**src/rtl/dec_func_digital.sv**
```systemverilog
// Registered 3-to-8 decoder with three mask-programmable sum-of-minterms outputs.
// The f outputs are built from the same d_next vector as the d outputs, so both always describe the same select.
module dec_func_digital #(
    parameter logic [7:0] F1_MASK = 8'b1001_0110,
    parameter logic [7:0] F2_MASK = 8'b1110_1000,
    parameter logic [7:0] F3_MASK = 8'b0001_0111
) (
    input  logic clk,
    input  logic rst_n,
    input  logic a,
    input  logic b,
    input  logic c,
    output logic d0,
    output logic d1,
    output logic d2,
    output logic d3,
    output logic d4,
    output logic d5,
    output logic d6,
    output logic d7,
    output logic f1,
    output logic f2,
    output logic f3
);

    logic [2:0] sel;
    logic [7:0] d_next;
    logic       f1_next;
    logic       f2_next;
    logic       f3_next;
    logic [7:0] d_q;
    logic       f1_q;
    logic       f2_q;
    logic       f3_q;

    assign sel = {a, b, c};

    always_comb begin
        d_next  = 8'b0000_0001 << sel;
        f1_next = |(F1_MASK & d_next);
        f2_next = |(F2_MASK & d_next);
        f3_next = |(F3_MASK & d_next);
    end

    // Reset clears everything regardless of mask, so an all-ones mask reads 0 until the first edge.
    always_ff @(posedge clk or negedge rst_n) begin
        if (!rst_n) begin
            d_q  <= 8'h00;
            f1_q <= 1'b0;
            f2_q <= 1'b0;
            f3_q <= 1'b0;
        end else begin
            d_q  <= d_next;
            f1_q <= f1_next;
            f2_q <= f2_next;
            f3_q <= f3_next;
        end
    end

    assign d0 = d_q[0];
    assign d1 = d_q[1];
    assign d2 = d_q[2];
    assign d3 = d_q[3];
    assign d4 = d_q[4];
    assign d5 = d_q[5];
    assign d6 = d_q[6];
    assign d7 = d_q[7];
    assign f1 = f1_q;
    assign f2 = f2_q;
    assign f3 = f3_q;

endmodule

```
**config.mk**
```make
export PLATFORM = asap7
export DESIGN_NAME = dec_func_digital
export DESIGN_NICKNAME = d
export VERILOG_FILES = /design/src/rtl/dec_func_digital.sv
export SDC_FILE = /design/constraint.sdc
export NUM_CORES = 1
export LEC_CHECK = 0
export BUFFER_PORTS_ARGS = -buffer_cell BUFx2_ASAP7_75t_R
export CAP_MARGIN = 20
export CORE_MARGIN = 1.5
export CORE_UTILIZATION = 30
export CORNER = WC
export DETAILED_ROUTE_END_ITERATION = 10
export MAX_ROUTING_LAYER = M5
export SYNTH_ARGS = -nofsm -noshare
export SYNTH_HDL_FRONTEND = slang
export SYNTH_SLANG_ARGS = --single-unit
```
**constraint.sdc**
```tcl
# times in ps, capacitances in fF
create_clock -name clk -period 210 [get_ports clk]
set_input_delay 42 -clock clk [delete_from_list [all_inputs] [get_ports clk]]
set_output_delay 42 -clock clk [all_outputs]
set_load 0.5 [all_outputs]
```
# ---- Word level (Yosys, flattened, before mapping)
# Index checks and enable logic that the tools add are counted.
dict set report word_totals {
  register_bits 11
  inputBits 5
}
dict set report op_classes {
  shift 1
  reduce_logical 3
}
# cell n
set op_table {}
lappend op_table {{4-bit OR reduction} 3}
lappend op_table {{1-bit by 3-bit << shifter with 8-bit output (first input constant)} 1}

# ---- Logic depth before layout (Yosys ltp)
# Gate-level depths: netlist of run 1.
dict set report logic_depth {
  depth_word 2
  ltp_mapped 3
}

# ---- Worst setup path before layout of run 1
# OpenSTA, ideal clock, no wires.
dict set report synth_path {
  path_type {input to register}
  from {in c}
  to {reg f1_q (netlist: f1)}
  t_arrival_ps 132.7
  path_slack_ps 40.7
  path_stages 3
  cell_sequence {BUFx6f -> XNOR2x1 -> XNOR2x1}
}
dict set report synth_via {
  elab_chain_len 2
}
# element line_no
set synth_lines {}
lappend synth_lines {{start: declaration} 12} ;# input logic c,
lappend synth_lines {{1-bit by 3-bit << shifter with 8-bit output} 39} ;# d_next = 8'b0000_0001 << sel;
lappend synth_lines {{4-bit OR reduction} 40} ;# f1_next = |(F1_MASK & d_next);
lappend synth_lines {{named net f1_next} 28} ;# logic f1_next;
lappend synth_lines {{end signal: assignment} 54} ;# f1_q <= f1_next;
lappend synth_lines {{end: declaration} 32} ;# logic f1_q;
# The timed path passes the listed nets, and every way through them passes these cells.

# ---- Worst setup path in the final report of run 1
dict set report layout_path {
  from {reg d_q[7]}
  to {out d7}
}
# element line_no
set layout_rtl {}
lappend layout_rtl {{start: declaration} 31} ;# logic [7:0] d_q;
lappend layout_rtl {{start signal: assignment} 53} ;# d_q <= d_next;
lappend layout_rtl {{end: declaration} 20} ;# output logic d7,
# No word-level cell between the ends.

==> run_results.csv, run 1 <==
group,metric,value,unit
cts,clockBufferDepth,2,
drt,first_pass_iters,2,
power_and_ir_drop,switching_share,27.90,%
floorplan,die_w,7.728,um
cts,h-tree-depth,1,
power_and_ir_drop,ir_worst_vdd,2975,uV
cts,cts_tree,"done",
setup_path,max_stage_delay,89,ps
run_status,violations,"setup timing",
drt,postRouteAntennaNets,0,
timing,layout_min_cycle_time,232.1,ps
logic_synthesis,syn-instance-count,42,
drt,vias,365,
drt,wl_m2,32,um
timing,worst_slack,-22.05,ps
timing,period_share,110.5,%
run_status,status,"finished with violations",
min_path,hold_class,"input pin to async pin",
timing,rsz0062_at_grt,"true",
drt,routed-wl-m4,6,um
finish,final_cell_area,9.200,sq um
finish,final_common_cell,"INVx1",
timing,worst_slew_pin_slew,69.62,ps
logic_synthesis,ys_top_cells_by_area,"DFFASRHQNx1 (62%), AND3x1 (9.1%), INVx1 (9.1%)",
floorplan,fp.dieH,7.728,um
finish,drive_above_1_share,33.33,%
floorplan,initial_core_util,31.10,%
cts,clk_pin_slew_worst_paths,31,ps
job,drv_cap,0,
power_and_ir_drop,pwr_density_cell,8795,nW/um^2
drt,dr.first_iter.drc_count,10,
timing,relSlewSlack,78.24,%
timing,max_freq,4309,MHz
logic_synthesis,synth.distinct_cells,11,
floorplan,dieArea,59.72,sq um
setup_path,critPathLaunch,"d_q[7]",
floorplan,ios,16,
placement,gp_congestion,0.4743,
power_and_ir_drop,power.share.sequential,45.8,%
drt,post-route-drc-count,0,
global_routing,overflow,0,
finish,final_cell_mix,"INVx1 (14), DFFASRHQNx1 (11), TIEHIx1 (11), BUFx3 (11), BUFx2 (9)",
logic_synthesis,yosysTopAreaCell,"DFFASRHQNx1",
finish,final_nets,75,
global_routing,grt_max_degree,12,
drt,dr_wl_m3,34,um
placement,post-dp-hpwl,75.70,um
logic_synthesis,ys_ff_latch,11,
finish,n_antenna_cell,0,
floorplan,core,21.56,sq um
setup_path,crit_path_top_delay_cell,"DFFASRHQNx1",
power_and_ir_drop,internal_power,0.05826,mW
drt,viasPerCell,3.544,
power_and_ir_drop,leakagePower,79.92,nW
logic_synthesis,ys.warnings.count,1,
placement,placed_cell_area,8.675,sq um
cts,cts.sinks,11,
setup_path,worst_setup_path_end_kind,"output pin",
timing,maxSlewViolCount,0,
logic_synthesis,synth_top_area_share,62.17,%
cts,root_buffer,"BUFx2",
global_routing,grt_pass1_vias,354,
logic_synthesis,seq_area_frac_synth,62.17,%
drt,wl_per_cell,0.8544,um
global_routing,grt_pass1_wl,149,um
power_and_ir_drop,comb_power_share,17.5,%
global_routing,grt_use_total,2.751,%
floorplan,placementRows,17,
power_and_ir_drop,p_clk_share,36.8,%
setup_path,crit_chain,"INVx1, BUFx3",
timing,setup_viol,11,
logic_synthesis,syn_avg_cell_area,0.1597,sq um
timing,report.final.hold_viol_count,0,
logic_synthesis,syn_area,6.707,sq um
placement,numPortBuffers,15,
drt,wl,88,um
setup_path,worstPathMaxFanout,1,
timing,finalSetupTns,-221.2,ps
cts,cts_made_buffers,3,
setup_path,startpoint_type,"flop",
setup_path,worst-setup-path-type,"flop to output pin",
setup_path,crit_required,168,ps
finish,area_growth_syn_to_layout,37.17,%
power_and_ir_drop,p_sw,0.02257,mW
finish,fillers,132,
setup_path,arrival,190,ps
[power groups by stage]
stage	clock [mW]	combinational, mW	sequential [mW]
6_report	0.0298	0.0141	0.0370
5_1_grt	0.0315	0.0152	0.0371
4_1_cts	0.0302	0.0144	0.0370
3_5_place_dp	0	0.0131	0.0379
3_3_place_gp	0	0.0130	0.0379
2_1_floorplan	0	0.00983	0.0378
[registers in the layout, indices dropped and copies added, names as in the netlist]
signal,count
d_q,8
f1,1
f2,1
f3,1
[logic make-up after synthesis]
logic type                 count (synthesis)  synth area share [%]
other                                      1                0.6522
adders and majority gates                  1                 1.957
buffers and inverters                     19                 19.57
and+or+nand+nor                            8                 10.43
xor gates and xnor gates                   2                 5.217
DFF                                       11                 62.17
[Yosys cell counts, drive strengths merged]
master	n
INV	16
DFFASRHQN	11
AND3	7
BUF	3
XNOR2	2
MAJ	1
OR3	1
TIEHI	1
[worst max-delay path by stage]
stage	to	slack [ps]	cells past startpoint
floorplan	f1	41	3
global placement	f1	13	3
detailed placement	f1	11	3
CTS	f2	-24	2
global route	d4	-31	2
finish	d7	-22	2
[critical path, delay by kind of cell, from the launching register on]
family                 cells  cell delay, ps
buffers and inverters      2              43
flip-flops                 1              89
[what timing repair did]
item / 4_1_cts / 5_1_grt
hold buffers: 1 / 0
endpoints found under the hold margin: 11 / 0
endpoints found under the setup margin: 11 / 11
resized for setup: 11 / 0
setup buffers: 0 / 0
[per-stage QoR]
stage | worst slack [ps] | total power [mW] | std cells | hold WS (ps) | utilization, %
floorplan | 40.67 | 0.04764 | 52 | 13.75 | -
global placement | 12.81 | 0.05085 | 98 | 50.41 | 40.23
detailed placement | 10.90 | 0.05093 | 98 | 50.71 | 40.23
CTS | -24.19 | 0.08166 | 103 | 2.685 | 42.66
global route | -30.50 | 0.08383 | 103 | 1.455 | 42.66
finish | -22.05 | 0.08091 | 103 | 2.611 | 42.66
[layer usage]
metal	global-route usage [%]	vias to the layer above	share of wire, %
M1	-	153	-
M2	4.169	181	36
M3	2.971	22	39
M4	0.3499	9	6.8
M5	3.274	0	15
M6	-	0	0
M7	-	-	0
[layout make-up]
cell class / count / area, sq um / share of cell area (%)
Inverter: 16 / 0.7582 / 8.241
Tap cell: 34 / 0.9914 / 10.78
Timing Repair Buffer: 16 / 1.327 / 14.42
Tie cell: 11 / 0.4811 / 5.230
Multi-Input combinational cell: 11 / 1.181 / 12.84
Clock buffer: 4 / 0.2916 / 3.170
Sequential cell: 11 / 4.170 / 45.32
No activity file was read; power rests on OpenSTA's default activity.
==> run 2: changes to the inputs <==
- ABC_AREA: unset -> 1
- GPL_TIMING_DRIVEN: unset -> 0
==> run 2 against run 1 <==
Effect of this change: critical endpoint is now d6; sequential share of layout area is 7.9 points lower; flip-flop and latch count unchanged; sequential power decreased by 2%; the flow still finishes with violations (setup timing); synthesized cell count up 2.4%; via count up 2.2%.
==> run_results.csv, run 2 <==
group,metric,value,unit
run_status,status,"finished with violations",
finish,area_growth_syn_to_layout,42.19,%
drt,dr.first_iter.drc_count,4,
finish,seq_area,4.170,sq um
drt,highest_layer,"M5",
timing,layout_min_cycle_time,233.6,ps
finish,fin_cells,110,
setup_path,crit_required,168,ps
floorplan,dieArea,65.82,sq um
timing,period_share,111.2,%
logic_synthesis,post_synth_most_frequent_cells,"INVx1 (12), DFFASRHQNx1 (11), AND3x1 (3), BUFx12f (3), NOR3x2 (3)",
placement,post-dp-hpwl,83.40,um
logic_synthesis,synthFlopType,"DFFASRHQNx1",
timing,relSlewSlack,77.86,%
power_and_ir_drop,ir_worst_vdd,3952,uV
cts,clk_pin_slew_worst_paths,33,ps
cts,cts.sinks,11,
cts,h-tree-depth,1,
finish,drive_above_1_share,47.30,%
timing,setup_viol,11,
run_status,violations,"setup timing",
cts,root_buffer,"BUFx2",
cts,cts_tree,"done",
cts,cts_made_buffers,3,
timing,maxSlewViolCount,0,
global_routing,grt_use_total,2.627,%
min_path,hold_class,"input pin to async pin",
placement,dp.cells,101,
logic_synthesis,synth.distinct_cells,13,
setup_path,worst-setup-path-type,"flop to output pin",
finish,n_antenna_cell,0,
floorplan,initial_core_util,31.80,%
finish,largest_reg_flops,8,
setup_path,arrival,192,ps
logic_synthesis,seq_area_frac_synth,53.16,%
job,drv_cap,0,
logic_synthesis,synth_top_area_share,53.16,%
logic_synthesis,syn-instance-count,43,
global_routing,overflow,0,
global_routing,grt_max_degree,12,
logic_synthesis,async_reset_ff_share,100.0,%
global_routing,grt_pass1_vias,377,
finish,final_cell_mix,"INVx1 (12), DFFASRHQNx1 (11), TIEHIx1 (11), BUFx3 (11), BUFx2 (9)",
setup_path,startpoint_type,"flop",
cts,clockBufferDepth,2,
logic_synthesis,ys_top_cells_by_area,"DFFASRHQNx1 (53%), NOR3x2 (11%), BUFx12f (10%)",
timing,report.final.hold_viol_count,0,
power_and_ir_drop,pwr_density_cell,8906,nW/um^2
drt,dr_wl_m3,43,um
finish,fillers,123,
drt,viasPerCell,3.391,
global_routing,grt_pass1_wl,165,um
finish,multi_input_area,2.027,sq um
floorplan,die_w,8.113,um
timing,rsz0062_at_grt,"true",
setup_path,worst_setup_path_end_kind,"output pin",
drt,post-route-drc-count,0,
drt,vias,373,
timing,worst_slack,-23.61,ps
finish,regMostFlops,"d_q",
drt,wl,94,um
drt,routed-wl-m4,9,um
power_and_ir_drop,leakagePower,111.6,nW
placement,gp_congestion,0.4704,
drt,wl_per_cell,0.8545,um
drt,first_pass_iters,2,
logic_synthesis,ys_ff_latch,11,
floorplan,core,24.67,sq um
finish,final_nets,80,
logic_synthesis,syn_area,7.844,sq um
floorplan,placementRows,18,
timing,worst_slew_pin_slew,70.84,ps
logic_synthesis,yosysTopAreaCell,"DFFASRHQNx1",
setup_path,worstPathMaxFanout,1,
drt,wl_m2,33,um
logic_synthesis,syn_avg_cell_area,0.1824,sq um
timing,whs,3.054,ps
timing,max_freq,4281,MHz
logic_synthesis,ys.warnings.count,1,
drt,postRouteAntennaNets,0,
finish,final_common_cell,"INVx1",
logic_synthesis,synth_most_common_cell,"INVx1",
cts,cts_setup_buffers,0,
placement,numPortBuffers,12,
floorplan,ios,16,
floorplan,fp.dieH,8.113,um
## run 2: repair_timing
action | in CTS | in global routing
hold endpoints to repair | 14 | 1
hold buffers | 4 | 1
resized for setup | 11 | 0
gates cloned | 0 | 0
endpoints found under the setup margin | 11 | 11
## run 2: layer usage
| metal | GRT usage, % | vias to the layer above |
|---|---|---|
| M7 | - | - |
| M6 | - | 0 |
| M5 | 1.812 | 0 |
| M4 | 0.9840 | 6 |
| M3 | 3.355 | 18 |
| M2 | 3.952 | 185 |
| M1 | - | 164 |
## run 2: per-stage QoR
stage	setup TNS, ps	util, %	instance area, sq um	power [mW]	setup slack [ps]
2_1_floorplan	0	-	8.281	0.05076	36.64
3_3_place_gp	0	41.37	10.21	0.05519	31.17
3_5_place_dp	0	41.37	10.21	0.05538	31.35
4_1_cts	-254.5	44.92	11.08	0.09961	-25.85
5_1_grt	-331.5	45.21	11.15	0.1029	-33.49
6_report	-233.5	45.21	11.15	0.09934	-23.61
## run 2: final cells by class
class                   count  share of cell area, %
tie cells                  11                  4.314
repair buffers             17                  12.55
plain buffers               3                  7.059
multi-input cells          13                  18.17
well taps                  36                  9.412
clock buffers               4                  3.791
flip-flops and latches     11                  37.39
inverters                  15                  7.320
## run 2: worst max-delay path, stage by stage, from the launching register on
cell         delay, ps
DFFASRHQNx1         91
INVx1               18
BUFx3               25
## run 2: cell families after synthesis
logic type / after synthesis / synth area share (%)
other: 1 / 0.5576
adder cells (fa/ha/maj): 1 / 1.673
flip-flops: 11 / 53.16
buffers and inverters: 18 / 20.45
AND/OR/NAND/NOR: 12 / 24.16
## run 2: power by group
group,internal (mW),switching [mW]
registers,0.0356,0.000655
logic,0.0101,0.0102
clock network,0.0269,0.0157
total,0.0726,0.0266
## run 2: worst max path at each step
stage                       from  to  slack, ps  depth (start not counted)
after floorplan                b  f1         37                          5
after global placement         b  f1         31                          5
after detailed placement       b  f1         31                          5
after CTS                 d_q[6]  d6        -26                          2
after global routing      d_q[6]  d6        -33                          2
final                     d_q[6]  d6        -24                          2
==> run 3: changes to the inputs <==
- CORE_MARGIN: 1.5 -> unset
- SETUP_SLACK_MARGIN: unset -> 2.0
==> run 3 against run 2 <==
Effect of this change: cell area down 1.8%; setup slack gained 0.69 ps; count of clock-buffer cells in the layout did not move; the flow still finishes with violations (setup timing); first-iteration DRC count increased to 4.0 times the previous value; global-route usage grew 0.91 points; sequential share of layout area increased by 0.70 points; hold slack better by 2.0 ps; die area is 23% lower; sequential power about the same; cell count down 0.91%; via count grew 3.5%; critical path type unchanged.
==> run_results.csv, run 3 (synthesized netlist as in run 2, its figures left out) <==
group,metric,value,unit
run_status,status,"finished with violations",
run_status,violations,"setup timing",
cts,h-tree-depth,1,
timing,period_share,110.9,%
power_and_ir_drop,p_clk_share,34.5,%
finish,final_nets,79,
finish,area_growth_syn_to_layout,39.59,%
timing,worst_slew_pin_slew,72.12,ps
cts,cts.sinks,11,
setup_path,worst-setup-path-type,"flop to output pin",
global_routing,grt_pass1_wl,165,um
setup_path,critPathLaunch,"d_q[5]",
finish,largest_reg_flops,8,
job,drv_cap,0,
global_routing,grt_pass1_vias,387,
floorplan,die_w,7.113,um
floorplan,placementRows,18,
timing,rsz0062_at_grt,"true",
drt,wl_per_cell,0.8165,um
setup_path,worstPathMaxFanout,1,
global_routing,grt_use_total,3.540,%
setup_path,worst_setup_path_end_kind,"output pin",
placement,numPortBuffers,12,
finish,final_common_cell,"INVx1",
finish,n_antenna_cell,0,
power_and_ir_drop,internal_power,0.06061,mW
drt,wl,89,um
drt,routed-wl-m4,10,um
power_and_ir_drop,p_sw,0.02560,mW
floorplan,dieArea,50.59,sq um
power_and_ir_drop,power.share.sequential,42.1,%
floorplan,core,24.67,sq um
placement,gp_congestion,0.4711,
finish,fillers,112,
cts,clockBufferDepth,2,
drt,dr.first_iter.drc_count,16,
setup_path,startpoint_type,"flop",
min_path,hold_class,"input pin to async pin",
placement,post-dp-hpwl,75.10,um
cts,cts_setup_buffers,0,
cts,clk_pin_slew_worst_paths,30,ps
power_and_ir_drop,pwr_density_cell,7883,nW/um^2
placement,dp.cells,101,
timing,report.final.hold_viol_count,0,
timing,finalSetupTns,-220.2,ps
timing,layout_min_cycle_time,232.9,ps
timing,relSlewSlack,77.46,%
timing,max_freq,4293,MHz
timing,worst_slack,-22.92,ps
drt,wl_m2,33,um
finish,regMostFlops,"d_q",
floorplan,initial_core_util,31.80,%
drt,post-route-drc-count,0,
floorplan,fp.dieH,7.113,um
cts,cts_made_buffers,3,
power_and_ir_drop,comb_power_share,23.4,%
global_routing,grt_max_degree,12,
cts,root_buffer,"BUFx2",
drt,first_pass_iters,3,
timing,maxSlewViolCount,0,
setup_path,crit_required,168,ps
finish,fin_cells,109,
power_and_ir_drop,switching_share,29.66,%
global_routing,overflow,0,
finish,final_cell_mix,"INVx1 (12), DFFASRHQNx1 (11), TIEHIx1 (11), BUFx3 (11), BUFx2 (9)",
floorplan,ios,16,
timing,setup_viol,11,
drt,viasPerCell,3.541,
drt,postRouteAntennaNets,0,
setup_path,arrival,191,ps
cts,cts_tree,"done",
placement,place_ws,30.23,ps
drt,dr_wl_m3,39,um
finish,drive_above_1_share,46.58,%
power_and_ir_drop,leakagePower,106.5,nW
power_and_ir_drop,ir_worst_vdd,3799,uV
drt,vias,386,
-- run 3: changes by cell type in the layout (fill, tap and decap cells not counted), sizes merged --
cell / delta
BUF: -1
-- run 3: power groups by stage --
stage	Sequential (mW)	Clock [mW]	Combinational (mW)
final	0.0364	0.0298	0.0202
after global routing	0.0364	0.0325	0.0214
after CTS	0.0364	0.0305	0.0204
after detailed placement	0.0372	0	0.0181
after global placement	0.0372	0	0.0180
after floorplan	0.0371	0	0.0136
-- run 3: per-layer routing --
metal	vias to the layer above	GRT usage, %	share of wire (%)
M4	7	1.336	11
M2	197	5.518	37
M1	162	-	-
M3	20	4.340	44
M6	0	-	0
M5	0	2.474	7.9
M7	-	-	0
-- run 3: layout make-up --
| class | count | area (sq um) | area share, % |
|---|---|---|---|
| tie cells | 11 | 0.4811 | 4.394 |
| plain buffers | 3 | 0.7873 | 7.190 |
| clock buffers | 4 | 0.2916 | 2.663 |
| well taps | 36 | 1.050 | 9.587 |
| inverters | 15 | 0.8165 | 7.457 |
| repair buffers | 16 | 1.327 | 12.12 |
| flip-flops and latches | 11 | 4.170 | 38.08 |
| multi-input cells | 13 | 2.027 | 18.51 |
-- run 3: worst max-delay path: stages (launching register included) --
cell and delay, ps:
DFFASRHQNx1 88, INVx1 19, BUFx3 26
-- run 3: through the flow --
stage | hold slack, ps | area (sq um) | total power, mW | util (%)
floorplan | 13.75 | 8.281 | 0.05076 | -
global placement | 50.06 | 10.21 | 0.05513 | 41.37
detailed placement | 51.08 | 10.21 | 0.05528 | 41.37
CTS | 4.100 | 10.95 | 0.08724 | 44.39
global route | 1.992 | 10.95 | 0.09030 | 44.39
finish | 5.011 | 10.95 | 0.08632 | 44.39
-- run 3: how the worst max path moves through the flow --
stage	endpoint	slack, ps	depth (start not counted)
2_1_floorplan	f1	37	5
3_3_place_gp	f1	31	5
3_5_place_dp	f1	30	5
4_1_cts	d5	-26	2
5_1_grt	d5	-32	2
6_report	d5	-23	2
-- run 3: timing repair --
action	4_1_cts	5_1_grt
endpoints found under the setup margin	11	11
gates resized for setup	11	0
hold endpoints to repair	15	0
hold buffers	4	0
